===== src/rtl/bmult_share_arbiter.sv =====
// Round-robin sharing of a single WIDTH x WIDTH multiplier between N_REQ requesters.
// Granted operands are registered onto the multiplier; a tag pipe routes each product back.
module bmult_share_arbiter #(
  parameter int unsigned N_REQ    = 4,
  parameter int unsigned WIDTH    = 32,
  parameter int unsigned MULT_LAT = 1
) (
  input  logic                   clk,
  input  logic                   rst,
  input  logic                   en,
  input  logic [N_REQ-1:0]       req_valid,
  output logic [N_REQ-1:0]       req_ready,
  input  logic [N_REQ*WIDTH-1:0] req_a,
  input  logic [N_REQ*WIDTH-1:0] req_b,
  output logic [N_REQ-1:0]       resp_valid,
  output logic [2*WIDTH-1:0]     resp_p,
  output logic [WIDTH-1:0]       mult_A,
  output logic [WIDTH-1:0]       mult_B,
  input  logic [2*WIDTH-1:0]     mult_P,
  output logic                   idle
);

  localparam int unsigned TW    = (N_REQ > 1) ? $clog2(N_REQ) : 1;
  // Entry 0 travels alongside the operand register; MULT_LAT more entries cover the multiplier.
  localparam int unsigned DEPTH = MULT_LAT + 1;

  logic [TW-1:0]    rr_ptr;
  logic [TW-1:0]    sel;
  logic             found;
  logic             accept;
  logic [DEPTH-1:0] tag_valid;
  logic [TW-1:0]    tag_id [DEPTH];
  int unsigned      pos;

  // First valid requester at or after rr_ptr, wrapping.
  always_comb begin
    found = 1'b0;
    sel   = '0;
    pos   = 0;
    for (int unsigned k = 0; k < N_REQ; k++) begin
      pos = (32'(rr_ptr) + k) % N_REQ;
      if (!found && req_valid[TW'(pos)]) begin
        found = 1'b1;
        sel   = TW'(pos);
      end
    end
  end

  assign accept    = found && en && !rst;
  assign req_ready = accept ? (N_REQ'(1) << sel) : '0;

  always_ff @(posedge clk) begin
    if (rst) begin
      mult_A    <= '0;
      mult_B    <= '0;
      rr_ptr    <= '0;
      tag_valid <= '0;
      for (int unsigned s = 0; s < DEPTH; s++) begin
        tag_id[s] <= '0;
      end
    end else begin
      if (accept) begin
        mult_A <= req_a[32'(sel)*WIDTH +: WIDTH];
        mult_B <= req_b[32'(sel)*WIDTH +: WIDTH];
        rr_ptr <= (sel == TW'(N_REQ - 1)) ? '0 : sel + TW'(1);
      end
      tag_valid[0] <= accept;
      tag_id[0]    <= sel;
      for (int unsigned s = 1; s < DEPTH; s++) begin
        tag_valid[s] <= tag_valid[s-1];
        tag_id[s]    <= tag_id[s-1];
      end
    end
  end

  // The oldest tag owns whatever the multiplier presents this cycle.
  assign resp_valid = tag_valid[DEPTH-1] ? (N_REQ'(1) << tag_id[DEPTH-1]) : '0;
  assign resp_p     = tag_valid[DEPTH-1] ? mult_P : '0;
  assign idle       = ~|req_ready & ~|tag_valid;

endmodule


===== config.mk =====
export PLATFORM = asap7
export DESIGN_NAME = bmult_share_arbiter
export DESIGN_NICKNAME = d
export VERILOG_FILES = /design/src/rtl/bmult_share_arbiter.sv
export SDC_FILE = /design/constraint.sdc
export NUM_CORES = 1
export LEC_CHECK = 0
export CAP_MARGIN = 20
export CORE_MARGIN = 0.5
export CORE_UTILIZATION = 38
export CORNER = TC
export DETAILED_ROUTE_END_ITERATION = 8
export DONT_BUFFER_PORTS = 1
export SETUP_SLACK_MARGIN = 50.0
export SYNTH_ARGS = -nofsm -noshare
export SYNTH_HDL_FRONTEND = slang
export SYNTH_SLANG_ARGS = --single-unit
export TNS_END_PERCENT = 1

===== constraint.sdc =====
# times in ps, capacitances in fF
create_clock -name clk -period 240 [get_ports clk]
set_input_delay 12 -clock clk [delete_from_list [all_inputs] [get_ports clk]]
set_output_delay 12 -clock clk [all_outputs]
set_load 10 [all_outputs]

# == After elaboration in Yosys (flattened, before gate mapping) ==
# Memory sizes are Yosys's and may differ from the RTL's.
# Index checks and enable logic that the tools add are counted.
# word_totals
reg_bits,68
mem_bits_rw,4
input_bits,327
out_inout_bits,137
elab_cells,59
memories,1
# op_classes
addsub,4
magnitude_cmp,4
n_eq_ne,1
shifts,4
muxes,25
bitwise_logic,3
n_reduce_logical,13
# mem_list
memory,depth,word_bits,rd,rd_ports_with_merged_regs,wr,line_no,rtl
tag_id,2,2,2,0,2,32,logic [TW-1:0] tag_id [DEPTH];
# op_table
cell,count
$shiftx 128x8->32,2
$mux 64,1
$mux 2,7
$lt 2x3->1 const B,4
$mux 1,11
$bmux 1 s2,4
$mux 4,2
$shl 1x2->4 const A,2
$logic_not 1->1,6
$logic_and 1x1->1,5
$add 2x1->2 const B,2
$add 2x2->2 const B,2
$reduce_or 4->1,1
$eq 2x2->1 const B,1
$or 1x1->1,2
$reduce_or 2->1,1
$and 1x1->1,1

# == Depth between registers and ports, before layout ==
# Gate-level depths: netlist of run 1.
# logic_depth
ltp_word,18
mapped_depth,7
ltp_nobuf,5

# == Worst setup path after synthesis of run 1 ==
# OpenSTA, ideal clock, no wires.
# synth_timing
path_type,register to output
startpoint,register rr_ptr[0]
endpoint,output req_ready[2]
arrival_ps,257.5
required_ps,228.0
setup_slack_ps,-29.5
path_stages_with_launch,7
path_buffers,2
cell_sequence,DFFHQNx1 > AO21x1 > NAND2x1 > OA21x2 > BUFx4f > BUFx3 > AND3x1
# synth_via
elab_chain_cells,15
elab_cells_between_ends,29
cone_classes,3 x add/sub; 1 x shift; 17 x mux; 8 x reduce/logical
# synth_rtl
element,line_no,rtl
"start, declared",27,logic [TW-1:0] rr_ptr;
"start signal, assigned",65,rr_ptr <= (sel == TW'(N_REQ - 1)) ? '0 : sel + TW'(1);
"parallel branches: the longest is 14 deep, another holds $add 2x1->2",n/a,
$mux 4 *,50,assign req_ready = accept ? (N_REQ'(1) << sel) : '0;
"end, declared",12,"output logic [N_REQ-1:0] req_ready,"
# Every way passes the cells marked *. The select of a mux whose other input is x is not followed.

# == Worst setup path in the final report of run 1 ==
# layout_timing
startpoint,register rr_ptr[1]
endpoint,register mult_A[2]
# layout_via
elab_chain_cells,14
elab_cells_between_ends,28
cone_classes,3 x add/sub; 1 x shift; 16 x mux; 8 x reduce/logical
# layout_rtl
element,line_no,rtl
"parallel branches: the longest is 14 deep, another holds $add 2x1->2",n/a,
"end signal, assigned",63,mult_A <= req_a[32'(sel)*WIDTH +: WIDTH];
"end, declared",17,"output logic [WIDTH-1:0] mult_A,"
# Several ways; the timed one is not identified. The select of a mux whose other input is x is not followed.
# A chain may end at the register's enable or synchronous reset.

==> flow_summary_export.csv, run 1 <==
group,metric,value,unit
outcome,status,"finished with violations",
outcome,violations,"negative setup slack",
global_routing,grt_pass1_wl,4.386,mm
pwr,p_leak,0.1047,µW
critical_path,cpMaxStageDelayCell,"DFFHQNx1",
global_routing,grt_pass1_vias,8565,
sta,slew_violations,0,
clock_network,clock-sinks,72,
run,maxCapViolCount,0,
critical_path,endpoint_kind,"flop",
sta,slew_headroom,55.04,%
place,hpwl,2.053,mm
final_layout,drive_above_1_share,63.98,%
critical_path,rrSetupSlack,-66,ps
routing,wl,3.202,mm
synth,yosysWarningCount,1,
clock_network,clk_path_buf_depth,2,
critical_path,path_class,"reg -> reg",
place,io_buffers,0,
place,placed_cell_area,90.05,µm²
routing,m3_length,1.348,mm
routing,vias,9413,
clock_network,clk_latency,64,ps
synth,seq_area_frac_synth,24.77,%
routing,wirelength_m2,939,µm
routing,drtIter0Drc,320,
synth,synth_area,84.77,µm²
critical_path,cpPeakStageDelay,61,ps
synth,syn-num-nets,1056,
clock_network,clk_pin_slew,28,ps
sta,fin_crit_sh,127.6,%
floorplan,die_h,15.94,µm
critical_path,worst_setup_path_start_kind,"flop",
routing,firstDrtPassIters,4,
pwr,powerDensity,13190,nW/µm²
critical_path,worst-path-buf-inv,4,
synth,netlist_instances,729,
critical_path,required,302,ps
critical_path,cp.arrival,368,ps
sta,skew,3.837,ps
global_routing,grt.total_usage,13.90,%
routing,route.m4.wl,675,µm
pwr,vdd_ir_drop_max,3.650,mV
final_layout,design_area,112.1,µm²
worst_hold_path,hold_path_class,"in -> reg",
global_routing,grt_overflow,0,
synth,yosysTopAreaCellShare,24.77,%
routing,wl_per_cell,2.938,µm
routing,ant_nets,0,
routing,viasPerCell,8.636,
clock_network,clock-root-buffer,"BUFx4",
final_layout,final_nets,1302,
place,gp_congestion,0.5958,
final_layout,antenna_cells,0,
critical_path,path_max_fanout,40,
clock_network,numCtsBuffers,9,
floorplan,row_count,55,
clock_network,cts_tree,"done",
global_routing,grt_start_max_net_pins,79,
floorplan,io-pin-count,464,
synth,ys_types,24,
final_layout,layout_commonest_cell,"BUFx2",
critical_path,crit_family,"compound AO/OA/AOI/OAI gates",
sta,period_minus_slack,306.1,ps
sta,setup_ws,-66.15,ps
sta,rsz0062_at_grt,"yes",
synth,ys_top_cells_by_area,"DFFHQNx1 (25%), OA211x2 (18%), AND2x2 (13%)",
floorplan,die-width,15.94,µm
synth,synth_seq_cells,72,
clock_network,htree_levels,3,
sta,finalHoldViolCount,0,
final_layout,area_delta_synth_final,32.28,%
floorplan,start_util,38.44,%
floorplan,dieArea,253.9,µm²
floorplan,core_area,220.5,µm²
sta,max_freq,3266,MHz
final_layout,finalNonFillerCells,1090,
sta,tightest_slew,143.9,ps
synth,avgSynthCellArea,0.1163,µm²
final_layout,layout_common_cells,"BUFx2 (211), OA211x2 (132), AND2x2 (129), BUFx3 (87), DFFHQNx1 (71)",
routing,drc,0,
critical_path,crit_chain,"BUFx3, AOI221x1, BUFx3, BUFx6f, BUFx12f, OA211x2, OR3x1, AO32x1",
sta,finalSetupViolations,125,
synth,synth_top_cell_by_area,"DFFHQNx1",
critical_path,crit_top_cell,"BUFx3",
place,place_inst,839,
[timing repair]
| item | 4_1_cts | 5_1_grt |
|---|---|---|
| endpoints found under the setup margin | 141 | 141 |
| cloned | 4 | 0 |
| pin swaps | 26 | 31 |
| endpoints found under the hold margin | 72 | 29 |
| hold buffers | 176 | 34 |
| resized for setup | 39 | 12 |
| setup buffers | 19 | 2 |
[final timing paths]
path | startpoint | endpoint | cells after the start
max reg2reg | rr_ptr[1]$_SDFFE_PP0P_ | mult_A[2]$_SDFFE_PP0P_ | 8
max | rr_ptr[1]$_SDFFE_PP0P_ | mult_A[2]$_SDFFE_PP0P_ | 8
min reg2reg | tag_id[0][1]$_SDFF_PP0_ | tag_id[0][3]$_SDFF_PP0_ | 2
min | req_a[11] | mult_A[11]$_SDFFE_PP0P_ | 3
[sequential cells by signal, summed over array words and instances (netlist names)]
signal / cells
rr_ptr: 2
mult_A: 32
tag_id: 4
tag_valid: 2
mult_B: 32
[cell families (layout without fill, tap and decap cells)]
logic type             count (synthesis)  count (layout)  share of synthesized area (%)
XOR/XNOR                               1               1                         0.1892
buffers and inverters                170             421                          13.05
AO/OA/AOI/OAI                        272             272                          39.73
flip-flops                            72              72                          24.77
AND/OR/NAND/NOR                      214             214                          22.26
[cells in the mapped netlist]
cell / instances
AND2x2: 130
AND2x4: 1
AND3x1: 8
AO21x1: 3
AO221x1: 65
AO22x1: 1
AO32x1: 64
AOI221x1: 2
BUFx2: 75
BUFx3: 14
BUFx4f: 1
BUFx6f: 7
DFFHQNx1: 72
INVx1: 70
INVx2: 3
NAND2x1: 4
NOR2x1: 3
OA211x2: 132
OA21x2: 3
OAI21x1: 2
OR2x2: 1
OR2x6: 1
OR3x1: 66
XNOR2x2: 1
[metrics by stage]
step                      total power [µW]  hold WS, ps  util (%)  TNS, ps  worst slack, ps
final                                 1480        2.706     50.85    -4190           -66.15
after global routing                  1514    -0.002047     50.85    -5030           -70.88
after CTS                             1456       -5.919     49.33    -3903           -61.97
after detailed placement              1097        8.427     40.83    -2232           -41.69
after global placement                1090        8.358     40.83    -1878           -39.31
after floorplan                       1001        7.500         -    -1454           -22.57
[cell type report]
class	instances	area (µm²)
Clock buffer	12	1.545
Fill cell	1006	108.4
Tap cell	110	3.208
Clock inverter	4	0.4082
Multi-Input combinational cell	487	53.33
Inverter	73	3.281
Sequential cell	72	21.01
Timing Repair Buffer	332	29.35
[where the power goes]
group	total (µW)	internal (µW)	switching, µW
combinational	778	348	430
sequential	424	412	12.4
clock	277	131	146
[layer usage]
layer | share of wire, % | track usage (%)
M2 | 29 | 29.10
M3 | 42 | 25.54
M4 | 21 | 9.382
M5 | 7.4 | 4.514
M6 | 0 | 0
M7 | 0 | 0
[worst min-delay path, cell delays in order]
cell and delay (ps):
OA211x2 20, OR3x1 14, AO32x1 21
Power figures use the tool's default switching activity.
==> inputs of run 2 (changes only) <==
--- a/config.mk
+++ b/config.mk
@@ -5,6 +5,7 @@
 export SDC_FILE = /design/constraint.sdc
 export NUM_CORES = 1
 export LEC_CHECK = 0
+export ABC_AREA = 1
 export CAP_MARGIN = 20
 export CORE_MARGIN = 0.5
 export CORE_UTILIZATION = 38
==> run 2 against run 1 <==
Compared with the run above: the flow finishes with violations (negative hold slack, negative setup slack); sequential share of layout area decreased by 5.9 points; critical path depth increased by 3; clock power decreased by 14%; combinational power increased to 6.4 times the previous value; final cell count increased by 56%; worst hold slack got worse by 19 ps; first-iteration DRC count decreased by 65%; register-to-register slack got worse by 75 ps; setup slack got worse by 78 ps; non-clock buffer count increased by 364; critical path type is now reg -> out; largest power group unchanged.
==> flow_summary_export.csv, run 2 <==
group,metric,value,unit
final_layout,drive_above_1_share,51.45,%
critical_path,cp.arrival,372,ps
synth,synth_comb_area_leader,"compound AO/OA/AOI/OAI gates",
routing,viasPerCell,6.494,
sta,skew,3.683,ps
critical_path,crit_top_cell,"NOR2x1",
synth,synth_area,103.4,µm²
worst_hold_path,hold_path_class,"in -> reg",
synth,yosysTopAreaCellShare,20.31,%
floorplan,die-width,17.49,µm
final_layout,area_delta_synth_final,57.68,%
sta,tightest_slew,110.8,ps
floorplan,row_count,60,
pwr,clkPwrFrac,4.0,%
sta,slew_headroom,65.37,%
pwr,p_switching,3291,µW
synth,seq_area_frac_synth,20.31,%
routing,wl_per_cell,2.192,µm
floorplan,core_area,265.9,µm²
synth,ys_types,22,
clock_network,clock-root-buffer,"BUFx4",
place,io_buffers,0,
synth,yosys.area_share.simple,32.38,%
run,maxCapViolCount,0,
sta,rsz0062_at_grt,"yes",
synth,ys_top_cells_by_area,"DFFHQNx1 (20%), OAI21x1 (16%), NOR2x1 (13%)",
floorplan,io-pin-count,464,
clock_network,clk_latency,65,ps
global_routing,grt.total_usage,11.58,%
synth,netlist_instances,942,
critical_path,cpMaxStageDelayCell,"DFFHQNx1",
clock_network,clk_pin_slew,27,ps
synth,synth_compound_area_share,34.85,%
clock_network,clk_path_buf_depth,2,
synth,synthAdderAreaFrac,0,%
critical_path,path_class,"reg -> out",
critical_path,path_max_fanout,5,
floorplan,start_util,38.88,%
routing,wl,3.731,mm
synth,ys_top_cells_by_count,"NOR2x1 (148), NAND2x1 (147), INVx1 (143)",
global_routing,grt_pass1_vias,9107,
synth,yosysMostFrequentCell,"NOR2x1",
floorplan,die_h,17.49,µm
clock_network,cts_tree,"done",
global_routing,grt_pass1_wl,4.480,mm
final_layout,antenna_cells,0,
synth,yosysWarningCount,1,
critical_path,endpoint_kind,"output port",
outcome,status,"finished with violations",
final_layout,finalCoreUtilization,61.30,%
clock_network,clock-sinks,72,
synth,synth_ff_type,"DFFHQNx1",
global_routing,grt_overflow,0,
pwr,p_comb_share,83.7,%
sta,period_minus_slack,384.1,ps
sta,max_freq,2604,MHz
synth,syn-num-nets,1269,
pwr,p_int,2662,µW
outcome,violations,"negative hold slack, negative setup slack",
final_layout,seq_area,21.00,µm²
critical_path,required,228,ps
final_layout,layout_common_cells,"BUFx2 (521), NAND2x1 (142), OAI21x1 (139), INVx1 (138), NOR2x1 (134)",
pwr,fin_total_pwr,5952,µW
pwr,p_sw_share,55.28,%
clock_network,htree_levels,3,
sta,finalSetupViolations,141,
sta,setup_ws,-144.1,ps
final_layout,multiInputGateArea,71.43,µm²
critical_path,crit_chain,"BUFx6f, XOR2x2, BUFx3, NOR2x1, NOR2x1, NOR2x1, OAI21x1, BUFx3, BUFx6f, AND2x4, AND2x4",
final_layout,layout_commonest_cell,"BUFx2",
floorplan,dieArea,306.0,µm²
pwr,vdd_ir_drop_max,23.51,mV
synth,synth_seq_cells,72,
final_layout,fill_cells,1115,
routing,vias,11052,
routing,ant_nets,0,
place,hpwl,2.255,mm
pwr,powerDensity,36510,nW/µm²
sta,fin_worst_hold_slack,-16.29,ps
routing,drtIter0Drc,113,
sta,finalHoldViolCount,64,
routing,firstDrtPassIters,4,
pwr,power_frac_seq,12.3,%
clock_network,numCtsBuffers,9,
sta,slew_violations,0,
sta,fin_crit_sh,160.0,%
final_layout,final_nets,1904,
routing,drc,0,
synth,synthArstFlopShare,0,%
place,gp_congestion,0.5712,
critical_path,cpPeakStageDelay,62,ps
critical_path,worst_setup_path_start_kind,"flop",
final_layout,top_regs,"mult_A x32, mult_B x32, tag_id x4",
synth,synthXorXnorAreaFrac,0.1551,%
synth,avgSynthCellArea,0.1098,µm²
global_routing,grt_start_max_net_pins,68,
synth,synth_top_cell_by_area,"DFFHQNx1",
pwr,p_leak,0.1457,µW
==> run 2: cell types whose count changed after synthesis, sizes merged, moves of 25 or more <==
cell / change
NOR2: +145
NAND2: +143
OAI21: +137
OA211: -131
INV: +71
AOI21: +68
OR3: -66
AO221: -65
AO32: -64
AOI211: +64
AND2: -63
BUF: -25
==> run 2: cell families (layout without fill, tap and decap cells) <==
kind of cell    after synthesis  count (layout)
compound gates              277             277
simple gates                376             376
xor+xnor                      1               1
buf+inv                     216             856
flops                        72              72
==> run 2: path summary, 6_finish.rpt <==
kind                      startpoint                       to  slack [ps]  cells past startpoint
min reg2reg  tag_id[0][0]$_SDFF_PP0_  tag_id[0][2]$_SDFF_PP0_          47                      1
max reg2reg   rr_ptr[0]$_SDFFE_PP0P_  mult_A[23]$_SDFFE_PP0P_        -141                     14
min                         req_a[0]   mult_A[0]$_SDFFE_PP0P_         -16                      5
max           rr_ptr[0]$_SDFFE_PP0P_             req_ready[2]        -144                     11
==> run 2: area by class of cell <==
type,count,share of cell area (%)
clock buffers,12,0.7513
clock inverters,4,0.2057
inverters,144,3.962
multi-input cells,654,43.82
flip-flops and latches,72,12.88
well taps,120,2.146
repair buffers,696,36.24
==> run 2: what timing repair did <==
item,in CTS,in global routing
gates cloned,1,0
pin swaps,25,17
setup buffers,17,6
endpoints found under the setup margin,142,145
hold buffers,236,284
hold endpoints to repair,72,64
resized for setup,45,24
==> run 2: power groups by stage <==
stage               Clock, µW  Combinational, µW  Sequential (µW)
floorplan                   0               3510              749
global placement            0               4270              752
detailed placement          0               4280              753
CTS                       239               4720              734
global route              251               5140              741
finish                    237               4980              735
==> run 2: critical path, delay by kind of cell, from the launching register on <==
| kind | cells | cell delay (ps) |
|---|---|---|
| AOI/OAI and AO/OA | 1 | 17 |
| xor gates and xnor gates | 1 | 39 |
| buffers and inverters | 4 | 89 |
| DFF | 1 | 62 |
| and+or+nand+nor | 5 | 97 |
==> run 2: metrics by stage <==
step                std cells  area [µm²]  worst slack [ps]  hold WS, ps  setup TNS, ps
CTS                      1412       140.6            -148.4       -35.05          -9923
finish                   1702       163.0            -144.1       -16.29         -10934
global placement         1142       117.5            -111.3        8.907          -7396
floorplan                 942       104.9            -101.6        24.96          -7191
detailed placement       1142       117.5            -114.3        9.254          -7846
global route             1702       163.0            -158.7       -18.64         -12612
==> run 2: per-layer routing <==
layer / vias to the layer above / global-route usage [%] / wire [µm]
M1: 4239 / - / -
M4: 291 / 4.705 / 434
M2: 5597 / 22.38 / 1068
M7: - / 0 / 0
M5: 0 / 4.378 / 246
M3: 925 / 24.74 / 1982
M6: 0 / 0 / 0
